[src/rtl/matrix_pkg.sv]
// rtl/matrix_pkg.sv - shared geometry, op codes, FSM states and address helper for the frame writer
package matrix_pkg;

  localparam int COLS = 16;
  localparam int ROWS = 8;
  localparam int DW   = 24;
  localparam int CW   = $clog2(COLS);
  localparam int RW   = $clog2(ROWS);
  localparam int AW   = CW + RW;
  // One extra coordinate bit so off-screen positions stay representable.
  localparam int XW   = CW + 1;
  localparam int YW   = RW + 1;

  typedef enum logic [1:0] {
    OP_PIXEL = 2'b00,
    OP_RECT  = 2'b01,
    OP_CLEAR = 2'b10,
    OP_NOP   = 2'b11
  } op_t;

  typedef enum logic [1:0] {
    ST_IDLE = 2'b00,
    ST_RUN  = 2'b01,
    ST_DONE = 2'b10
  } state_t;

  function automatic logic [AW-1:0] pix_addr(input logic [CW-1:0] x, input logic [RW-1:0] y);
    return {x, y};
  endfunction

endpackage

[src/rtl/frame_writer_if.sv]
// rtl/frame_writer_if.sv - draw command handshake and memory write port of the frame writer
interface frame_writer_if import matrix_pkg::*; ();

  logic          cmd_valid;
  logic          cmd_ready;
  logic [1:0]    cmd_op;
  logic [XW-1:0] cmd_x0;
  logic [YW-1:0] cmd_y0;
  logic [XW-1:0] cmd_x1;
  logic [YW-1:0] cmd_y1;
  logic [DW-1:0] cmd_color;
  logic          mem_we;
  logic [AW-1:0] mem_add;
  logic [DW-1:0] mem_din;
  logic          busy;
  logic          done;

  modport master (
    output cmd_valid, cmd_op, cmd_x0, cmd_y0, cmd_x1, cmd_y1, cmd_color,
    input  cmd_ready, mem_we, mem_add, mem_din, busy, done
  );

  modport slave (
    input  cmd_valid, cmd_op, cmd_x0, cmd_y0, cmd_x1, cmd_y1, cmd_color,
    output cmd_ready, mem_we, mem_add, mem_din, busy, done
  );

endinterface

[src/rtl/rect_scanner.sv]
// rtl/rect_scanner.sv - column-major x/y nested counter over an inclusive rectangle; FW_CLIP_EN adds clip-valid
module rect_scanner import matrix_pkg::*; (
  input  logic          clk,
  input  logic          rst,
  input  logic          start,
  input  logic          step,
  input  logic [XW-1:0] xa,
  input  logic [XW-1:0] xb,
  input  logic [YW-1:0] ya,
  input  logic [YW-1:0] yb,
  output logic          last,
  output logic          next_valid,
  output logic [AW-1:0] next_add
);

  logic [XW-1:0] x_q, xb_q, next_x;
  logic [YW-1:0] y_q, ya_q, yb_q, next_y;

  always_comb begin
    next_x = x_q;
    next_y = y_q + YW'(1);
    if (y_q == yb_q) begin
      next_x = x_q + XW'(1);
      next_y = ya_q;
    end
  end

  always_ff @(posedge clk or posedge rst) begin
    if (rst) begin
      x_q  <= '0;
      y_q  <= '0;
      xb_q <= '0;
      ya_q <= '0;
      yb_q <= '0;
    end else if (start) begin
      x_q  <= xa;
      y_q  <= ya;
      xb_q <= xb;
      ya_q <= ya;
      yb_q <= yb;
    end else if (step) begin
      x_q  <= next_x;
      y_q  <= next_y;
    end
  end

  assign last     = (x_q == xb_q) && (y_q == yb_q);
  assign next_add = pix_addr(next_x[CW-1:0], next_y[RW-1:0]);

`ifdef FW_CLIP_EN
  assign next_valid = ~next_x[XW-1] & ~next_y[YW-1];
`else
  assign next_valid = 1'b1;
`endif

endmodule

[src/rtl/frame_writer.sv]
// rtl/frame_writer.sv - expands PIXEL/RECT/CLEAR draw commands into one frame-memory write per cycle
// Optional macro FW_CLIP_EN: clip off-screen coordinates instead of wrapping them.
module frame_writer import matrix_pkg::*; (
  input logic           clk,
  input logic           rst,
  frame_writer_if.slave bus
);

  state_t        state;
  logic          ready_q, we_q, busy_q, done_q;
  logic [AW-1:0] add_q;
  logic [DW-1:0] din_q;

  op_t           op;
  logic [XW-1:0] x0w, x1w, xa_n, xb_n;
  logic [YW-1:0] y0w, y1w, ya_n, yb_n;
  logic          first_ok, accept;
  logic          scan_last, scan_step, scan_nvalid;
  logic [AW-1:0] scan_nadd;

  assign op     = op_t'(bus.cmd_op);
  assign accept = bus.cmd_valid && ready_q;

  // Corner normalisation happens on the raw command so the scan starts on the accept edge.
  always_comb begin
    x0w = bus.cmd_x0;
    x1w = bus.cmd_x1;
    y0w = bus.cmd_y0;
    y1w = bus.cmd_y1;
`ifndef FW_CLIP_EN
    x0w[XW-1] = 1'b0;
    x1w[XW-1] = 1'b0;
    y0w[YW-1] = 1'b0;
    y1w[YW-1] = 1'b0;
`endif
    xa_n = x0w;
    xb_n = x0w;
    ya_n = y0w;
    yb_n = y0w;
    case (op)
      OP_RECT: begin
        xa_n = (x0w < x1w) ? x0w : x1w;
        xb_n = (x0w < x1w) ? x1w : x0w;
        ya_n = (y0w < y1w) ? y0w : y1w;
        yb_n = (y0w < y1w) ? y1w : y0w;
      end
      OP_CLEAR: begin
        xa_n = '0;
        xb_n = XW'(COLS - 1);
        ya_n = '0;
        yb_n = YW'(ROWS - 1);
      end
      default: ;
    endcase
`ifdef FW_CLIP_EN
    first_ok = ~xa_n[XW-1] & ~ya_n[YW-1];
`else
    first_ok = 1'b1;
`endif
  end

  assign scan_step = (state == ST_RUN) && !scan_last;

  rect_scanner u_scan (
    .clk        (clk),
    .rst        (rst),
    .start      (accept),
    .step       (scan_step),
    .xa         (xa_n),
    .xb         (xb_n),
    .ya         (ya_n),
    .yb         (yb_n),
    .last       (scan_last),
    .next_valid (scan_nvalid),
    .next_add   (scan_nadd)
  );

  // mem_add only moves on a real write so it holds its last value while mem_we is low.
  always_ff @(posedge clk or posedge rst) begin
    if (rst) begin
      state   <= ST_IDLE;
      ready_q <= 1'b1;
      we_q    <= 1'b0;
      add_q   <= '0;
      din_q   <= '0;
      busy_q  <= 1'b0;
      done_q  <= 1'b0;
    end else begin
      case (state)
        ST_IDLE: begin
          if (accept) begin
            ready_q <= 1'b0;
            busy_q  <= 1'b1;
            if (op == OP_NOP) begin
              state  <= ST_DONE;
              done_q <= 1'b1;
            end else begin
              state <= ST_RUN;
              din_q <= bus.cmd_color;
              we_q  <= first_ok;
              if (first_ok)
                add_q <= pix_addr(xa_n[CW-1:0], ya_n[RW-1:0]);
            end
          end
        end
        ST_RUN: begin
          if (scan_last) begin
            state  <= ST_DONE;
            we_q   <= 1'b0;
            done_q <= 1'b1;
          end else begin
            we_q <= scan_nvalid;
            if (scan_nvalid)
              add_q <= scan_nadd;
          end
        end
        ST_DONE: begin
          state   <= ST_IDLE;
          done_q  <= 1'b0;
          busy_q  <= 1'b0;
          ready_q <= 1'b1;
        end
        default: begin
          state   <= ST_IDLE;
          we_q    <= 1'b0;
          done_q  <= 1'b0;
          busy_q  <= 1'b0;
          ready_q <= 1'b1;
        end
      endcase
    end
  end

  assign bus.cmd_ready = ready_q;
  assign bus.mem_we    = we_q;
  assign bus.mem_add   = add_q;
  assign bus.mem_din   = din_q;
  assign bus.busy      = busy_q;
  assign bus.done      = done_q;

endmodule

[src/flat_wrapper.sv]
// flat-port wrapper written by rule: the top's interface ports become plain ports
module frame_writer_flat import matrix_pkg::*;
  (clk, rst, bus_cmd_valid, bus_cmd_op, bus_cmd_x0, bus_cmd_y0, bus_cmd_x1, bus_cmd_y1, bus_cmd_color, bus_cmd_ready, bus_mem_we, bus_mem_add, bus_mem_din, bus_busy, bus_done);
  frame_writer_if bus_i ();
  input logic clk;
  input logic rst;
  input wire logic [$bits(bus_i.cmd_valid)-1:0] bus_cmd_valid;
  input wire logic [$bits(bus_i.cmd_op)-1:0] bus_cmd_op;
  input wire logic [$bits(bus_i.cmd_x0)-1:0] bus_cmd_x0;
  input wire logic [$bits(bus_i.cmd_y0)-1:0] bus_cmd_y0;
  input wire logic [$bits(bus_i.cmd_x1)-1:0] bus_cmd_x1;
  input wire logic [$bits(bus_i.cmd_y1)-1:0] bus_cmd_y1;
  input wire logic [$bits(bus_i.cmd_color)-1:0] bus_cmd_color;
  output wire logic [$bits(bus_i.cmd_ready)-1:0] bus_cmd_ready;
  output wire logic [$bits(bus_i.mem_we)-1:0] bus_mem_we;
  output wire logic [$bits(bus_i.mem_add)-1:0] bus_mem_add;
  output wire logic [$bits(bus_i.mem_din)-1:0] bus_mem_din;
  output wire logic [$bits(bus_i.busy)-1:0] bus_busy;
  output wire logic [$bits(bus_i.done)-1:0] bus_done;
  assign bus_i.cmd_valid = bus_cmd_valid;
  assign bus_i.cmd_op = bus_cmd_op;
  assign bus_i.cmd_x0 = bus_cmd_x0;
  assign bus_i.cmd_y0 = bus_cmd_y0;
  assign bus_i.cmd_x1 = bus_cmd_x1;
  assign bus_i.cmd_y1 = bus_cmd_y1;
  assign bus_i.cmd_color = bus_cmd_color;
  assign bus_cmd_ready = bus_i.cmd_ready;
  assign bus_mem_we = bus_i.mem_we;
  assign bus_mem_add = bus_i.mem_add;
  assign bus_mem_din = bus_i.mem_din;
  assign bus_busy = bus_i.busy;
  assign bus_done = bus_i.done;
  frame_writer u_core (.clk(clk), .rst(rst), .bus(bus_i));
endmodule
[config.mk]
export PLATFORM = ihp-sg13g2
export DESIGN_NAME = frame_writer_flat
export DESIGN_NICKNAME = d
export VERILOG_FILES = /design/src/rtl/matrix_pkg.sv /design/src/rtl/frame_writer_if.sv /design/src/rtl/rect_scanner.sv /design/src/rtl/frame_writer.sv /design/src/flat_wrapper.sv
export SDC_FILE = /design/constraint.sdc
export NUM_CORES = 1
export LEC_CHECK = 0
export BUFFER_PORTS_ARGS = -buffer_cell sg13g2_buf_2
export CORE_MARGIN = 20
export CORE_UTILIZATION = 50
export CTS_CLUSTER_SIZE = 8
export DETAILED_ROUTE_END_ITERATION = 8
export GPL_ROUTABILITY_DRIVEN = 1
export PLACE_DENSITY_LB_ADDON = 0.08
export SLEW_MARGIN = 20
export SYNTH_ARGS = -nofsm -noshare
export SYNTH_HDL_FRONTEND = slang
export SYNTH_HIERARCHICAL = 1
export SYNTH_SLANG_ARGS = --single-unit
[constraint.sdc]
create_clock -name clk -period 4.01 [get_ports clk]
set_clock_uncertainty 0.1 [all_clocks]
set_input_delay 0.802 -clock clk [delete_from_list [all_inputs] [get_ports clk]]
set_output_delay 0.802 -clock clk [all_outputs]
set_load 0.05 [all_outputs]
==> key figures, run 1 <==
Place
  • Post-Place Cells: approximately 450
  • Port Buffers: 77
  • Post-DP HPWL: roughly 9600 µm
  • DP Worst Slack: 1.61 ns
  • Routability cong.: 0.543
  • Placed Area: 6870 µm²

Critical path
  • Max Fanout on Critical Path: 8
  • CP Capture Type: register
  • CP arrival: 2.17 ns
  • CP required: 4.12 ns
  • Type of element launching the critical path: primary input
  • Worst R2R Start: u_core/u_scan/y_q[0]$_DFFE_PP0P_
  • CP Class: in -> reg
  • Worst Setup SP: bus_cmd_op[1]

Detailed routing
  • Antenna-violating nets left: 0
  • Via-to-Cell Ratio: 6.10
  • Drt drc: 0
  • Via count: 2,869
  • Pre-Repair DR Iteration Count: 4
  • DRT iter0 DRCs: 173
  • Detailed Route WL: 12,200 µm
  • Routed wire per std cell: 25.9 µm

Pwr
  • Total Power: 2.65 mW
  • Leakage power: 320 nW
  • Maximum VDD drop: 0.00342 V
  • Cell Pwr Density: 364 nW/µm²

Status
  • Status: finished, violations left
  • Violated checks: fanout limit

Min path
  • Hold Crit Start: u_core/bus.done$_DFFE_PP0P_
  • Worst hold path type: reg -> reg

CTS
  • Worst-path clk slew: 0.03 ns
  • TritonCTS clock tree: built
  • Post-CTS Setup Bufs: 0
  • H-tree levels: 4
  • Cts hold-fix bufs: 0
  • Post-CTS sizing: 0
  • Clock buffer depth: 2
  • Clock Sinks: a little under 60
  • TritonCTS buffer count: 17
  • Worst skew pair latency: about 0.33 ns
  • Root Driver: buf_4

Die
  • Die area: roughly 23,000 µm²
  • Die X-Extent: 151 µm
  • Core Footprint: 11,700 µm²
  • Die Ht: 151 µm
  • I/O pins: 82
  • TAP cells: 0
  • Site row count: 28
  • Initial Util: 52.7%

Yosys
  • Synth Register Bits: 59
  • Synth Instances: 356
  • Top cells by area, synth: dfrbpq_1, mux2_1, nand2_1
  • Post-synth cell types: 36
  • Syn_area_per_cell: between 15 and 20 µm²
  • Top cell type's share of synthesized area: 46.7%
  • Ys Warns: 5
  • Cell Area, Synth: 6190 µm²
  • Seq/Total Area, Yosys: 46.7%
  • Yosys top cell by area: dfrbpq_1

Global route
  • GRT overflow: 0
  • GR Util Metal3: 11.6%
  • Metal4 Track Usage GR: less than 1%
  • Vias in the first global route: 2,966
  • Busiest grt layer: Metal2
  • First-pass GRT wire length: 19,300 µm
  • Overall Global Routing Usage: about 7.4%
  • Pin count of the biggest net entering global routing: 17
  • Initial antenna violation count: 0
  • Routing usage on Metal2: 18.9%

Layout
  • Finished Layout Cells: 470
  • Leading cell types in the layout, fill and taps excluded: buf_2, dfrbpq_1, mux2_1
  • Area Overhead vs Synth: 17.9%
  • Design area: about 7300 µm²
  • Register area: a little under 3000 µm²
  • Core Util, Final: 62.2%
  • # fillers: 614
  • Most common cell after layout, fill and taps aside: buf_2
  • Fin nets: 514
  • Antenna cells: 0
  • Share of layout cells above drive strength 1: between 20% and 30%
  • Footprint of the multi-input gates: 2940 µm²

STA
  • Worst Max-Slew Pin Slew: 0.807 ns
  • Maximum clock rate: 0.485 GHz
  • Max-fanout violation count: 1
  • Setup TNS: 0 ns
  • Period utilization: 51.4%
  • Final worst slack: 1.95 ns
  • Final Hold Fails: 0
  • RSZ-0062 raised after global routing: false
  • Tmin final: 2.06 ns
  • Slew Viols, Final: 0
  • Slew HR: 67.8%
  • # setup viols final: 0
  • Hold WS: 0.187 ns

Flow run
  • Max Cap Violations: 0
-- state kept, by name (all words and copies together) (netlist names) --
name and count:
u_core/bus.mem_din 24, u_core/state 2, u_core/u_scan/x_q 5, u_core/bus.mem_add 7, u_core/u_scan/yb_q 4, u_core/bus.cmd_ready 1, u_core/u_scan/xb_q 5, u_core/u_scan/y_q 4
u_core/bus.busy 1, u_core/bus.done 1, u_core/u_scan/ya_q 4, u_core/bus.mem_we 1
-- synthesized netlist by cell type, drive strengths merged --
cell,n
a21o,6
a21oi,26
a221oi,6
a22oi,9
and2,4
and3,2
buf,16
dfrbpq,59
inv,20
mux2,46
nand2,33
nand2b,15
nand3,9
nand3b,5
nand4,3
nor2,19
nor2b,12
nor3,12
nor4,5
o21ai,21
or2,4
or4,2
tiehi,1
tielo,1
xnor2,15
xor2,5
-- cell type report --
type | instances | share of cell area, %
inverter | 20 | 1.52
timing repair buffer | 104 | 12.3
sequential | 59 | 39.6
clock buffer | 17 | 5.37
tie | 6 | 0.597
clock inverter | 5 | 0.373
multi-input combinational | 259 | 40.2
-- critical path, stage by stage --
cell and delay [ns]:
buf_2 0.07, and2_1 0.08, nor4_1 0.64, buf_1 0.35, mux2_1 0.22
-- where the power goes --
group,switching (mW),total (mW),internal (mW)
sequential,0.108,1.29,1.18
clock,0.170,0.474,0.303
combinational,0.536,0.892,0.356
total,0.814,2.65,1.84
-- routing by layer --
metal | wire (µm) | share of wire (%)
Metal2 | 6500 | 53
Metal3 | 5340 | 44
Metal4 | 333 | 2.7
Metal5 | 0 | 0
-- worst paths after layout --
kind,slack [ns],endpoint,cells after the start
hold reg to reg,0.19,u_core/bus.done$_DFFE_PP0P_,2
min in group asynchronous,0.67,u_core/u_scan/xb_q[4]$_DFFE_PP0P_,2
setup / recovery,1.95,u_core/bus.mem_din[16]$_DFFE_PP0P_,5
max in group asynchronous,2.38,u_core/bus.mem_add[4]$_DFFE_PP0P_,5
setup reg to reg,1.96,u_core/u_scan/x_q[3]$_DFFE_PP0P_,9
hold / removal,0.19,u_core/bus.done$_DFFE_PP0P_,2
-- logic make-up (layout without fill, tap and decap cells) --
kind of cell,after synthesis,count (layout),synth area share (%)
AOI/OAI and AO/OA,68,68,11.1
xor gates and xnor gates,20,20,4.69
buffers and inverters,36,146,5.57
DFF,59,59,46.7
muxes,46,46,13.6
other,2,6,0.235
and+or+nand+nor,125,125,18.0
Power figures use the tool's default switching activity.
==> inputs of run 2 (changes only) <==
- clock period: 4.01 -> 2.1 ns (I/O delays scaled with it)
==> run 2 against run 1 <==
Against the previous run:
- the run still ends with fanout limit unresolved
- sequential cell count unchanged
- combinational power is 91% higher
- register-to-register slack got worse by 1.6 ns
- largest cell class unchanged
- largest power group unchanged
==> key figures, run 2 (same netlist as run 1, synthesis figures left out) <==
Status
  • Status: finished, violations left
  • Violated checks: fanout limit

Critical path
  • CP Capture Type: register
  • Max Fanout on Critical Path: 5 (-3)
  • Type of element launching the critical path: register
  • CP arrival: 1.83 ns (-0.34 ns)
  • Worst Setup SP: u_core/u_scan/y_q[0]$_DFFE_PP0P_
  • CP required: 2.21 ns (-1.91 ns)
  • Worst R2R Start: u_core/u_scan/y_q[0]$_DFFE_PP0P_
  • CP Class: reg -> reg

Min path
  • Hold Crit Start: bus_cmd_color[14]
  • Worst hold path type: in -> reg

Detailed routing
  • Detailed Route WL: 12,000 µm (-1.3%)
  • Via count: 2,829 (-1.4%)
  • DRT iter0 DRCs: 171 (-1.2%)
  • Drt drc: 0 (unchanged)
  • Routed wire per std cell: 25.1 µm (-3.0%)
  • Antenna-violating nets left: 0 (unchanged)
  • Pre-Repair DR Iteration Count: 4 (unchanged)
  • Via-to-Cell Ratio: 5.92 (-3.0%)

Place
  • Port Buffers: 77 (unchanged)
  • Placed Area: 6940 µm² (+0.90%)
  • Routability cong.: 0.550 (+1.1%)
  • Post-Place Cells: 456 (+1.8%)
  • Post-DP HPWL: 9570 µm (-0.70%)

STA
  • Final Hold Fails: 0 (unchanged)
  • Maximum clock rate: ~0.58 GHz
  • Period utilization: 81.7%
  • Slew HR: 86.8% (+19 points)
  • Slew Viols, Final: 0 (unchanged)
  • # setup viols final: 0 (unchanged)
  • RSZ-0062 raised after global routing: false
  • Tmin final: 1.72 ns
  • Hold WS: 0.177 ns (-0.0104 ns)
  • Worst Max-Slew Pin Slew: 0.331 ns (-0.476 ns)
  • Max-fanout violation count: 1 (unchanged)
  • Setup TNS: 0 ns (unchanged)

CTS
  • Root Driver: buf_4
  • TritonCTS buffer count: 17 (unchanged)
  • Clock buffer depth: 2 (unchanged)
  • Worst-path clk slew: 0.03 ns (about the same)
  • Post-CTS sizing: 0 (unchanged)
  • H-tree levels: 4 (unchanged)
  • TritonCTS clock tree: built
  • Cts hold-fix bufs: 0 (unchanged)
  • Worst skew pair latency: 0.33 ns (about the same)
  • Post-CTS Setup Bufs: 0 (unchanged)
  • Clock Sinks: 59 (unchanged)

Die
  • Die area: 22,900 µm² (unchanged)
  • Initial Util: 52.7% (unchanged)
  • Die Ht: 151 µm (unchanged)
  • Site row count: 28 (unchanged)
  • TAP cells: 0 (unchanged)
  • Core Footprint: 11,700 µm² (unchanged)
  • Die X-Extent: 151 µm (unchanged)
  • I/O pins: 82 (unchanged)

Pwr
  • Maximum VDD drop: 0.00596 V (+74%)
  • Internal power: 3.52 mW (+91%)
  • Leakage power: 316 nW (-1.4%)
  • Switch Pwr: 1.55 mW (+90%)
  • Switch share: 30.5% (-0.14 points)
  • Cell Pwr Density: 689 nW/µm² (+89%)
  • Comb pwr share: 33.6% (about the same)
  • Clock share of power: 17.9% (about the same)
  • Sequential Power Share: 48.5% (about the same)

Global route
  • Overall Global Routing Usage: 7.31% (-0.12 points)
  • Vias in the first global route: 2,890 (-2.6%)
  • GRT overflow: 0 (unchanged)
  • Initial antenna violation count: 0 (unchanged)
  • First-pass GRT wire length: 18,900 µm (-1.9%)
  • Pin count of the biggest net entering global routing: 17 (unchanged)

Layout
  • Most common cell after layout, fill and taps aside: buf_2
  • Leading cell types in the layout, fill and taps excluded: buf_2, dfrbpq_1, mux2_1
  • Fin nets: 522 (+1.6%)
  • Finished Layout Cells: 478 (+1.7%)
  • Design area: 7360 µm² (+0.85%)
  • Share of layout cells above drive strength 1: 22.2% (+0.048 points)
  • Area Overhead vs Synth: 18.9%
  • Antenna cells: 0 (unchanged)
  • Number of flip-flops in the largest register: 24 (unchanged)

Flow run
  • Max Cap Violations: 0 (unchanged)
[run 2: changes by cell type in the layout (fill, tap and decap cells not counted), sizes merged]
cell	change
buf	+8
[run 2: power by group through the flow]
stage	clock (mW)	combinational, mW	sequential (mW)
after global placement	0	1.70	2.46
after detailed placement	0	1.71	2.48
after global routing	0.962	1.83	2.50
final	0.905	1.70	2.46
after floorplan	0	0.788	2.95
after CTS	0.917	1.72	2.46
[run 2: area by class of cell]
class                   instances  area [µm²]
clock buffers                  17         392
clock inverters                 5        27.2
fillers                       625        4380
inverters                      20         111
multi-input cells             259        2940
flip-flops and latches         59        2890
tie cells                       6        43.5
repair buffers                112         956
[run 2: worst max-delay path: stages, from the launching register on]
cell,delay (ns)
dfrbpq_1,0.23
xnor2_1,0.12
nand4_1,0.16
nor4_1,0.28
buf_1,0.15
nand3b_1,0.08
a21oi_1,0.10
buf_1,0.16
mux2_1,0.17
o21ai_1,0.04
[run 2: path summary, 6_finish.rpt]
path,endpoint,slack (ns),cells past startpoint
min in group asynchronous,u_core/u_scan/ya_q[2]$_DFFE_PP0P_,0.32,2
worst min register to register,u_core/bus.busy$_DFFE_PP0P_,0.18,2
worst min-delay path,u_core/bus.mem_din[14]$_DFFE_PP0P_,0.18,2
worst max-delay path,u_core/bus.mem_add[1]$_DFFE_PP0P_,0.39,9
max in group asynchronous,u_core/bus.mem_din[19]$_DFFE_PP0P_,1.11,4
worst max register to register,u_core/bus.mem_add[1]$_DFFE_PP0P_,0.39,9
[run 2: layer usage]
layer   vias to the layer above  wire length, µm  global-route usage, %
Metal1                     1516                -                      -
Metal2                     1254             6510                   19.1
Metal3                       59             5210                   11.1
Metal4                        0              277                 0.0793
Metal5                        -                0                      0
[run 2: stage by stage]
| step | utilization [%] | total power, mW | setup WS [ns] |
|---|---|---|---|
| finish | 62.7 | 5.06 | 0.385 |
| global route | 62.7 | 5.29 | 0.259 |
| CTS | 62.7 | 5.10 | 0.377 |
| global placement | 59.1 | 4.16 | 0.389 |
| detailed placement | 59.1 | 4.19 | 0.336 |
| floorplan | - | 3.73 | 0.455 |
==> inputs of run 3 (changes only) <==
- clock period: 2.1 -> 1.45 ns (I/O delays scaled with it)
==> run 3 against run 2 <==
Against the previous run:
- the run still ends with fanout limit unresolved
- fmax is 19% higher
- first-iteration DRC count up 23%
- non-clock buffer count is 31 higher
- sequential power grew 43%
- clock power up 56%
- critical path depth decreased by 1
- critical path type unchanged
- global-route usage rose by 0.31 points
- total power increased by 51%
- utilization is 3.6 points higher
==> key figures, run 3 (same netlist as run 1, synthesis figures left out) <==
Detailed routing
  • DRT Metal2 WL: 6620 µm (+1.6%)
  • Routed length on Metal4: 506 µm (+83%)
  • DRT iter0 DRCs: 210 (+23%)
  • Routed wire per std cell: 24.1 µm (-3.9%)
  • Antenna-violating nets left: 0 (unchanged)
  • WL Metal3: 5400 µm (+3.6%)
  • Via count: 3,056 (+8.0%)
  • Drt drc: 0 (unchanged)
  • Via-to-Cell Ratio: 5.89 (-0.51%)
  • Pre-Repair DR Iteration Count: 4 (unchanged)
  • Detailed Route WL: 12,500 µm (+4.3%)

Critical path
  • Flop2flop setup slack: 0.005 ns (-0.38 ns)
  • CP Capture Type: register
  • Worst R2R Start: u_core/u_scan/yb_q[3]$_DFFE_PP0P_
  • Slowest-stage cell, CP: nor4_2
  • CP delay by family, top: simple AND/OR/NAND/NOR gates
  • Max incr delay on CP: 0.25 ns (-0.03 ns)
  • Critical-path cell list: xnor2_1 -> nand4_1 -> nor4_2 -> nand3b_1 -> a21oi_2 -> buf_2 -> mux2_1 -> o21ai_1
  • Buf/Inv on CP: 1 (-1)
  • CP Class: reg -> reg
  • RR Endpoint: u_core/bus.mem_add[1]$_DFFE_PP0P_
  • R2R cell count: 8 (-1)
  • Type of element launching the critical path: register
  • Max Fanout on Critical Path: 3 (-2)
  • CP arrival: 1.55 ns (-0.28 ns)
  • CP required: 1.55 ns (-0.66 ns)

STA
  • RSZ-0062 raised after global routing: true
  • Slew HR: 90.6% (+3.8 points)
  • Slew Viols, Final: 0 (unchanged)
  • Final Hold Fails: 0 (unchanged)
  • Max-fanout violation count: 1 (unchanged)
  • # setup viols final: 0 (unchanged)
  • Tmin final: 1.45 ns (-0.270 ns)
  • Maximum clock rate: 0.692 GHz (+19%)
  • Final worst slack: 0.00483 ns (-0.380 ns)
  • Period utilization: 99.7% (+18 points)
  • Worst Max-Slew Pin Slew: 0.236 ns (-0.0947 ns)

Layout
  • Most common cell after layout, fill and taps aside: buf_2
  • Register area: 2890 µm² (+0.13%)
  • # fillers: 583 (-6.7%)
  • Share of layout cells above drive strength 1: 25.0% (+2.9 points)
  • Finished Layout Cells: 519 (+8.6%)
  • Antenna cells: 0 (unchanged)
  • Core Util, Final: 66.2% (+3.6 points)
  • Number of flip-flops in the largest register: 24 (unchanged)
  • Area Overhead vs Synth: 25.7%
  • Fin nets: 553 (+5.9%)
  • Leading cell types in the layout, fill and taps excluded: buf_2, buf_1, dfrbpq_1
  • Footprint of the multi-input gates: 2980 µm² (+1.4%)

Place
  • Port Buffers: 77 (unchanged)
  • Post-DP HPWL: 9950 µm (+3.9%)
  • DP Worst Slack: -0.0116 ns (-0.348 ns)
  • Post-Place Cells: 478 (+4.8%)
  • Routability cong.: 0.543 (-1.2%)

CTS
  • H-tree levels: 4 (unchanged)
  • TritonCTS buffer count: 17 (unchanged)
  • Root Driver: buf_4
  • Worst skew pair latency: 0.33 ns (about the same)
  • Clock Sinks: 59 (unchanged)
  • Worst-path clk slew: 0.03 ns (about the same)
  • Clock buffer depth: 2 (unchanged)
  • TritonCTS clock tree: built
  • Cts hold-fix bufs: 0 (unchanged)

Die
  • TAP cells: 0 (unchanged)
  • Die Ht: 151 µm (unchanged)
  • Core Footprint: 11,700 µm² (unchanged)
  • Initial Util: 52.7% (unchanged)
  • Die area: 22,900 µm² (unchanged)
  • Die X-Extent: 151 µm (unchanged)
  • I/O pins: 82 (unchanged)
  • Site row count: 28 (unchanged)

Min path
  • Hold path endpoint: u_core/bus.mem_din[19]$_DFFE_PP0P_
  • Hold Crit Start: bus_cmd_color[19]
  • Worst hold path cell count: 2 (unchanged)
  • Worst hold path type: in -> reg

Global route
  • Pin count of the biggest net entering global routing: 17 (unchanged)
  • First-pass GRT wire length: 19,700 µm (+4.2%)
  • Vias in the first global route: 3,068 (+6.2%)
  • Initial antenna violation count: 0 (unchanged)
  • GRT overflow: 0 (unchanged)
  • Overall Global Routing Usage: 7.63% (+0.31 points)

Pwr
  • Maximum VDD drop: 0.00725 V (+22%)
  • Cell Pwr Density: 987 nW/µm² (+43%)
  • Leakage power: 298 nW (-5.5%)

Status
  • Status: finished, violations left
  • Violated checks: fanout limit

Flow run
  • Max Cap Violations: 0 (unchanged)
[run 3: cell types whose count changed in the layout (fill, tap and decap cells not counted), sizes merged]
| cell | before | now |
|---|---|---|
| buf | 129 | 170 |
[run 3: metal layers]
layer	global-route usage, %	part of all wire (%)
Metal2	19.7	53
Metal3	11.7	43
Metal4	0.0595	4.0
Metal5	0	0.0080
[run 3: area by class of cell]
cell class	count	share of cell area, %
Tie cell	6	0.560
Clock buffer	27	5.97
Inverter	20	1.49
Sequential cell	59	37.2
Timing Repair Buffer	143	16.1
Multi-Input combinational cell	259	38.3
Clock inverter	5	0.350
[run 3: stage by stage]
step	hold slack (ns)	setup TNS, ns	total power, mW	instance area, µm²
after floorplan	0.169	0	5.43	6230
after global routing	0.0282	-1.05	8.03	7770
after CTS	0.0378	0	7.60	7640
after detailed placement	0.181	-0.0116	6.17	7150
final	0.0525	0	7.67	7770
after global placement	0.177	0	6.11	7150
[run 3: worst reg2reg max path: stages (launching register included)]
cell	delay, ns
dfrbpq_2	0.19
xnor2_1	0.10
nand4_1	0.19
nor4_2	0.25
nand3b_1	0.13
a21oi_2	0.08
buf_2	0.10
mux2_1	0.13
o21ai_1	0.04
[run 3: report_power, final]
part,total (mW),internal [mW],switching [mW]
Clock,1.41,0.917,0.490
Sequential,3.51,3.26,0.251
Combinational,2.75,1.15,1.60
[run 3: timing repair]
item / 4_1_cts / 5_1_grt
setup endpoints to repair: 1 / 11
pin swaps: 0 / 15
resized for setup: 0 / 19
setup buffers: 1 / 8
[run 3: worst max path at each step]
stage / start / endpoint / slack, ns / cells past startpoint
after detailed placement: bus_cmd_x0[0] / u_core/u_scan/xb_q[0]$_DFFE_PP0P_ / -0.01 / 8
after global placement: bus_cmd_x0[0] / u_core/u_scan/xb_q[0]$_DFFE_PP0P_ / 0.02 / 8
after floorplan: u_core/u_scan/y_q[1]$_DFFE_PP0P_ / u_core/bus.mem_add[3]$_DFFE_PP0P_ / 0.002 / 10
after global routing: u_core/u_scan/yb_q[3]$_DFFE_PP0P_ / u_core/u_scan/y_q[3]$_DFFE_PP0P_ / -0.09 / 9
after CTS: u_core/u_scan/y_q[3]$_DFFE_PP0P_ / u_core/u_scan/x_q[3]$_DFFE_PP0P_ / 0.02 / 9
final: u_core/u_scan/yb_q[3]$_DFFE_PP0P_ / u_core/bus.mem_add[1]$_DFFE_PP0P_ / 0.005 / 8
